<file path="config.mk">
export PLATFORM = ihp-sg13g2
export DESIGN_NAME = cache_arbiter
export DESIGN_NICKNAME = d
export VERILOG_FILES = /design/src/rtl/arbiter_types.sv /design/src/rtl/cache_arbiter.sv
export SDC_FILE = /design/constraint.sdc
export NUM_CORES = 1
export LEC_CHECK = 0
export ABC_CLOCK_PERIOD_IN_PS = 2700
export BUFFER_PORTS_ARGS = -buffer_cell sg13g2_buf_2
export CAP_MARGIN = 20
export CORE_AREA = 18 18 460 463
export CTS_BUF_LIST = sg13g2_buf_4
export CTS_CLUSTER_DIAMETER = 80
export DETAILED_ROUTE_END_ITERATION = 12
export DIE_AREA = 0 0 478 481
export SYNTH_ARGS = -nofsm -noshare
export SYNTH_HDL_FRONTEND = slang
export SYNTH_SLANG_ARGS = --single-unit
export TNS_END_PERCENT = 20
</file>
<file path="constraint.sdc">
create_clock -name clk -period 2.7 [get_ports clk]
set_input_delay 0.135 -clock clk [delete_from_list [all_inputs] [get_ports clk]]
set_output_delay 0.135 -clock clk [all_outputs]
set_load 0.05 [all_outputs]
</file>
<file path="src/rtl/arbiter_types.sv">
// Shared types for the L1-to-memory line-port arbiter: FSM states, owner and command encodings.
package arbiter_types;

  typedef enum logic [1:0] {
    IDLE    = 2'd0,
    SERVE_I = 2'd1,
    SERVE_D = 2'd2,
    RESP    = 2'd3
  } arb_state_t;

  typedef enum logic {
    OWN_I = 1'b0,
    OWN_D = 1'b1
  } arb_owner_t;

  typedef enum logic {
    CMD_READ  = 1'b0,
    CMD_WRITE = 1'b1
  } arb_cmd_t;

endpackage

</file>
<file path="src/rtl/cache_arbiter.sv">
// Shares the single physical-memory line port between the I-cache and the D-cache.
// One owner at a time; the pmem command is latched at grant and held until pmem_resp.
//
// Handshake: a requester holds i_read / d_read / d_write high until its one-cycle
// *_resp pulse, then drops it in the following cycle. pmem_read/pmem_write stay high
// until the cycle in which pmem_resp is sampled; pmem_rdata is valid with pmem_resp.
module cache_arbiter
  import arbiter_types::*;
#(
  parameter int ADDR_W = 32,
  parameter int LINE_W = 256,
  parameter bit RR_EN  = 1'b1
) (
  input  logic              clk,
  input  logic              rst,
  input  logic              i_read,
  input  logic [ADDR_W-1:0] i_addr,
  output logic [LINE_W-1:0] i_rdata,
  output logic              i_resp,
  input  logic              d_read,
  input  logic              d_write,
  input  logic [ADDR_W-1:0] d_addr,
  input  logic [LINE_W-1:0] d_wdata,
  output logic [LINE_W-1:0] d_rdata,
  output logic              d_resp,
  output logic              pmem_read,
  output logic              pmem_write,
  output logic [ADDR_W-1:0] pmem_addr,
  output logic [LINE_W-1:0] pmem_wdata,
  input  logic [LINE_W-1:0] pmem_rdata,
  input  logic              pmem_resp,
  output logic [1:0]        dbg_state
);

  arb_state_t state_q, state_d;
  arb_owner_t owner_q, last_owner_q, grant_owner;
  arb_cmd_t   cmd_q, grant_cmd;
  logic       grant;
  logic       serve_done;
  logic       i_req, d_req;

  assign dbg_state = state_q;

  always_comb begin
    state_d     = state_q;
    grant       = 1'b0;
    grant_owner = OWN_I;
    grant_cmd   = CMD_READ;
    serve_done  = 1'b0;
    i_req       = i_read;
    d_req       = d_read | d_write;
    case (state_q)
      IDLE: begin
        if (i_req || d_req) begin
          grant = 1'b1;
          if (i_req && d_req)
            grant_owner = (RR_EN && last_owner_q == OWN_D) ? OWN_I : OWN_D;
          else
            grant_owner = d_req ? OWN_D : OWN_I;
          // A write-back wins over a simultaneous read from the same port.
          grant_cmd = (grant_owner == OWN_D && d_write) ? CMD_WRITE : CMD_READ;
          state_d   = (grant_owner == OWN_D) ? SERVE_D : SERVE_I;
        end
      end
      SERVE_I, SERVE_D: begin
        if (pmem_resp) begin
          serve_done = 1'b1;
          state_d    = RESP;
        end
      end
      RESP:    state_d = IDLE;
      default: state_d = IDLE;
    endcase
  end

  always_ff @(posedge clk or negedge rst) begin
    if (!rst) state_q <= IDLE;
    else      state_q <= state_d;
  end

  always_ff @(posedge clk or negedge rst) begin
    if (!rst) begin
      owner_q      <= OWN_I;
      last_owner_q <= OWN_I;
      cmd_q        <= CMD_READ;
      pmem_read    <= 1'b0;
      pmem_write   <= 1'b0;
      pmem_addr    <= '0;
      pmem_wdata   <= '0;
      i_rdata      <= '0;
      d_rdata      <= '0;
      i_resp       <= 1'b0;
      d_resp       <= 1'b0;
    end else begin
      i_resp <= 1'b0;
      d_resp <= 1'b0;
      if (grant) begin
        owner_q      <= grant_owner;
        last_owner_q <= grant_owner;
        cmd_q        <= grant_cmd;
        pmem_addr    <= (grant_owner == OWN_D) ? d_addr : i_addr;
        pmem_wdata   <= (grant_owner == OWN_D) ? d_wdata : '0;
        pmem_read    <= (grant_cmd == CMD_READ);
        pmem_write   <= (grant_cmd == CMD_WRITE);
      end
      if (serve_done) begin
        pmem_read  <= 1'b0;
        pmem_write <= 1'b0;
        if (cmd_q == CMD_READ) begin
          if (owner_q == OWN_D) d_rdata <= pmem_rdata;
          else                  i_rdata <= pmem_rdata;
        end
        // The resp pulse lines up with the single RESP cycle.
        i_resp <= (owner_q == OWN_I);
        d_resp <= (owner_q == OWN_D);
      end
    end
  end

`ifndef SYNTHESIS
  a_hold_cmd: assert property (@(posedge clk) disable iff (!rst)
    ((state_q == SERVE_I || state_q == SERVE_D) && !pmem_resp)
      |=> ($stable(pmem_addr) && $stable(pmem_wdata)));

  a_one_resp: assert property (@(posedge clk) disable iff (!rst) !(i_resp && d_resp));

  a_rw_excl: assert property (@(posedge clk) disable iff (!rst)
    (state_q == IDLE) |-> !(d_read && d_write))
    else $warning("cache_arbiter: d_read and d_write both high, serviced as a write");
`endif

endmodule

</file>
==> reports/metrics.cfg, run 1 <==
[global_routing]
grt_usage=0.116
grt_max_degree=17
antenna_found_initial=20
grt-busiest-layer=Metal2
grt_use_metal2=0.260
grt_pass1_vias=28240
grt_pass1_wl_um=285000
overflow=0
grt_use_metal3=0.200
grtUsagemetal4=0.00539

[clock_tree]
cts_tree=done
clockBufferDepth=3
clock_latency_ps=590
numCtsBuffers=121
path_clk_slew_ps=70
htree_levels=4
clockRootBuffer=buf_4
numClockSinks=808
cts_resized=0

[layout]
drive_gt1_frac=0.340
fillers=11022
post-route-util=0.426
final_cell_count_no_fill=4569
syn2layout_area_growth_pct=45.9
final_nets=5132

[floorplanning]
die_w_um=478
io_pins=1388
start_util=0.292
fp.dieArea_um2=230000
core_area_um2=195000
row_count=117
taps=0
die_h_um=481

[drt]
vias_per_cell=6.24
routed_wl_um=223000
routedWlPerCell_um=48.9
route.detailed.drc=0
drt_pre_antenna_iters=5
drtIter0Drc=2712
dr_total_vias=28531
postRouteAntennaNets=0

[critical_path]
crit_top_cell=buf_1
r2r_start=dbg_state[0]$_DFFE_PN0P_
crit_buf_inv=4
worstSetupPathType=flip-flop to flip-flop
path_delay_family=buffers and inverters
reg2reg_slack_ps=600
cp.arrival_ps=2570
required_ps=3160
reg2regPathDepth=8
crit_fanout=8
critPathMaxStageDelay_ps=400
r2r_end=pmem_addr[3]$_DFFE_PN0P_
cp_cell_sequence=nor2_2 -> and3_1 -> buf_4 -> buf_1 -> buf_1 -> a21oi_1 -> a22oi_1 -> dlygate4sd3_1
critPathLaunch=dbg_state[0]$_DFFE_PN0P_
cp-start-kind=flip-flop
endpoint_kind=flip-flop
slowest_stage=dlygate4sd3_1

[placement]
routabilityCongestion=0.702
portBuffers=1387
dp.final_hpwl_um=178000
placedCellCount=3721

[sta]
tightestPinTransition_ps=396
rsz0062_at_grt=no
max_clock_freq_mhz=475
finalHoldViolCount=0
min_period_ps=2100
relSlewSlack=0.842
finClkSkew_ps=27.7
finalSetupViolCount=0
drv_fanout=1
slew_viol_final=0
final.setup.tns_ps=0
timing.final.crit_share=0.779

[yosys]
synth_cell_types=27
synth-seq-cells=808
synth_fp_nets=2708
syn_inst=2126
yosysWarnings=1
syn_area_um2=57000
avgSynthCellArea_um2=26.8
ys.flop_type=dfrbpq_1
ys_seq_area_frac=0.695

[min_path]
hold_class=input port to async pin

[power_and_ir_drop]
peakVddDrop_mv=7.85
p_leak_uw=7.79
p_total_uw=54300
power_density_nw_per_um2=653

[status]
status=complete, but fails checks
violations=max-fanout violations

[run]
cap_violations=0

## cells in the final DEF, fill, tap and decap left out, drive strengths merged
master	count
a21o	1
a21oi	33
a221oi	1
a22oi	289
and2	4
and3	1
antennanp	5
buf	1860
dfrbpq	808
dlygate4sd3	706
inv	298
mux2	512
nand2	37
nand2b	3
nand3	2
nand3b	1
nor2	2
nor3	1
o21ai	2
or2	1
or3	1
xor2	1
## sequential cells by signal, summed over array words and instances, names as in the netlist
| name | count |
|---|---|
| dbg_state | 2 |
| d_resp | 1 |
| pmem_addr | 32 |
| pmem_wdata | 256 |
| d_rdata | 256 |
| last_owner_q | 1 |
| i_rdata | 256 |
| cmd_q | 1 |
| pmem_read | 1 |
| i_resp | 1 |
| pmem_write | 1 |
## kinds of logic after synthesis
group	Yosys count	synth area share
flops	808	0.695
xor+xnor	1	0.000255
buf+inv	426	0.0735
simple gates	53	0.00755
compound gates	326	0.0611
mux	512	0.163
## cells in the mapped netlist (all sizes together) (2+ instances only)
library cell | number | area share
a21oi | 33 | 0.0053
a22oi | 289 | 0.055
and2 | 4 | 0.00067
buf | 136 | 0.046
dfrbpq | 808 | 0.69
inv | 290 | 0.028
mux2 | 512 | 0.16
nand2 | 37 | 0.0048
nand2b | 3 | 0.00048
nand3 | 2 | 0.00032
nor2 | 2 | 0.00032
o21ai | 2 | 0.00032
## area by class of cell
cell class | instances | area, um^2 | share of cell area
timing repair buffer | 2437 | 26800 | 0.322
clock inverter | 8 | 79.8 | 0.000960
clock buffer | 129 | 1870 | 0.0225
antenna | 5 | 27.2 | 0.000327
sequential | 808 | 39600 | 0.476
multi-input combinational | 892 | 13200 | 0.159
inverter | 290 | 1580 | 0.0190
## worst max path at each step
stage,to,slack [ps],cells past startpoint
floorplan,d_rdata[100]$_DFFE_PN0P_,1350,8
global placement,d_rdata[103]$_DFFE_PN0P_,670,7
detailed placement,d_rdata[83]$_DFFE_PN0P_,650,7
CTS,d_rdata[83]$_DFFE_PN0P_,630,7
global route,pmem_addr[3]$_DFFE_PN0P_,510,8
finish,pmem_addr[3]$_DFFE_PN0P_,600,8
## through the flow
stage	instance area, um^2	setup WS, ps	hold slack (ps)
floorplan	57000	1350	217
global placement	69600	668	285
detailed placement	69600	649	289
CTS	81100	632	4.68
global route	83100	505	-19.9
finish	83100	596	91.5
## where the power goes
| part | internal (uW) | switching, uW |
|---|---|---|
| logic | 7870 | 15400 |
| clock network | 1790 | 2770 |
| registers | 23900 | 2490 |
| total | 33600 | 20700 |
## metal layers
metal / wire [um] / vias up / part of all wire
Metal2: 104000 / 14074 / 0.47
Metal5: 2710 / - / 0.012
Metal4: 12800 / 125 / 0.057
Metal1: - / 12867 / -
Metal3: 104000 / 1465 / 0.46
## repair_timing
action	in CTS	in global routing
setup buffers	0	0
hold buffers	581	125
endpoints found under the setup margin	0	0
hold endpoints to repair	807	180
No activity file was read; power rests on OpenSTA's default activity.
==> run 2: changes to the inputs <==
Settings changed: ABC_CLOCK_PERIOD_IN_PS 2700 to 1950.
Clock period 2.7 ns to 1.95 ns, I/O delays scaled along.
==> reports/metrics.cfg, run 2 (synthesis gave the netlist of run 1 again) <==
[status]
status=complete, but fails checks
violations=max-fanout violations, negative setup slack

[sta]
whs_ps=104
min_period_ps=1990
setup_slack_ps=-41.5
slew_viol_final=0
final.setup.tns_ps=-90.5
finalSetupViolCount=4
timing.final.crit_share=1.02
max_clock_freq_mhz=502
tightestPinTransition_ps=315
relSlewSlack=0.874
drv_fanout=1
finalHoldViolCount=0
finClkSkew_ps=31.7

[power_and_ir_drop]
peakVddDrop_mv=20.0
switchingPower_uw=29400
p_int_uw=47000
seqPwrFrac=0.481
pwr-share-comb=0.435
p_sw_frac=0.385
power_density_nw_per_um2=863
p_leak_uw=7.60
p_clk_frac=0.084

[critical_path]
slowest_stage=dlygate4sd3_1
worstSetupPathType=flip-flop to flip-flop
cp_cell_sequence=nor2_2 -> o21ai_1 -> buf_2 -> buf_2 -> buf_2 -> buf_1 -> buf_1 -> a21oi_1 -> a22oi_1 -> dlygate4sd3_1
cp-start-kind=flip-flop
required_ps=2410
crit_top_cell=buf_2
critPathMaxStageDelay_ps=420
crit_fanout=8
cp.arrival_ps=2450
endpoint_kind=flip-flop

[drt]
routedWlPerCell_um=49.0
drt_pre_antenna_iters=5
postRouteAntennaNets=0
drtIter0Drc=3183
route.detailed.drc=0
dr_total_vias=31501
vias_per_cell=6.40
routed_wl_um=241000

[clock_tree]
numClockSinks=808
clockBufferDepth=3
path_clk_slew_ps=60
clock_latency_ps=600
clockRootBuffer=buf_4
htree_levels=4
numCtsBuffers=122
cts_tree=done

[floorplanning]
taps=0
io_pins=1388
row_count=117
die_w_um=478
fp.dieArea_um2=230000
core_area_um2=195000
die_h_um=481
start_util=0.292

[global_routing]
grt_pass1_wl_um=298000
grt_pass1_vias=29436
grt_max_degree=17
antenna_found_initial=18
overflow=0
grt_usage=0.121

[layout]
syn2layout_area_growth_pct=55.5
drive_gt1_frac=0.322
fillers=10491
reg_top3=d_rdata x256, i_rdata x256, pmem_wdata x256
final_nets=5484
final_common_cell=buf_2
final_cell_mix=buf_2, dlygate4sd3_1, dfrbpq_1, mux2_1, buf_1

[run]
cap_violations=0

[placement]
dp.final_hpwl_um=178000
portBuffers=1387
routabilityCongestion=0.711

[min_path]
hold_class=input port to flip-flop

[run 2: cell count changes in the layout (fill, tap and decap cells not counted), sizes merged]
cell	previous run	this run
antennanp	5	4
buf	1860	1902
dlygate4sd3	706	1015
inv	298	301
[run 2: metal layers]
layer	routed length, um	global-route usage	vias to the layer above
Metal5	2800	0.00492	-
Metal4	19200	0.00913	152
Metal3	106000	0.200	2165
Metal2	113000	0.278	15576
Metal1	-	-	13608
[run 2: critical path: cells and delay by family, from the launching register on]
kind	cells	cell delay (ps)
flops	1	240
compound gates	3	300
buf+inv	6	1240
simple gates	1	80
[run 2: power groups by stage]
stage                     clock [uW]  combinational (uW)  sequential (uW)
after floorplan                    0                8610            48000
final                           6390               33300            36800
after CTS                       6190               31800            36500
after global routing            6860               34400            37300
after global placement             0               30000            36700
after detailed placement           0               30200            36700
[run 2: area by class of cell]
type | instances | area (um^2) | area share
sequential | 808 | 39600 | 0.447
timing repair buffer | 2788 | 32200 | 0.364
multi-input combinational | 892 | 13200 | 0.149
clock buffer | 129 | 1870 | 0.0211
inverter | 290 | 1580 | 0.0178
clock inverter | 11 | 102 | 0.00115
antenna | 4 | 21.8 | 0.000246
[run 2: stage by stage]
step	worst slack (ps)	util	cell area, um^2	power [uW]	instances
5_1_grt	-65.8	0.454	88600	78500	4921
2_1_floorplan	597	-	57000	56600	2126
6_report	-41.5	0.454	88600	76500	4922
3_5_place_dp	255	0.358	70000	66900	3759
3_3_place_gp	291	0.358	70000	66700	3757
4_1_cts	52.5	0.434	84700	74500	4680
[run 2: path summary, 6_finish.rpt]
path	to	slack, ps	from	cells after the start
setup / recovery	pmem_addr[3]$_DFFE_PN0P_	-40	dbg_state[0]$_DFFE_PN0P_	10
hold / removal	pmem_addr[29]$_DFFE_PN0P_	100	d_addr[29]	4
setup reg to reg	pmem_addr[3]$_DFFE_PN0P_	-40	dbg_state[0]$_DFFE_PN0P_	10
hold reg to reg	i_rdata[9]$_DFFE_PN0P_	320	i_rdata[9]$_DFFE_PN0P_	1
max in group asynchronous	i_rdata[209]$_DFFE_PN0P_	890	rst	5
min in group asynchronous	d_rdata[196]$_DFFE_PN0P_	450	rst	3
[run 2: what timing repair did]
item                                    in CTS  in global routing
resized for setup                            0                  5
endpoints found under the hold margin      811                350
setup buffers                                0                  4
endpoints found under the setup margin       0                  6
hold buffers                               781                234
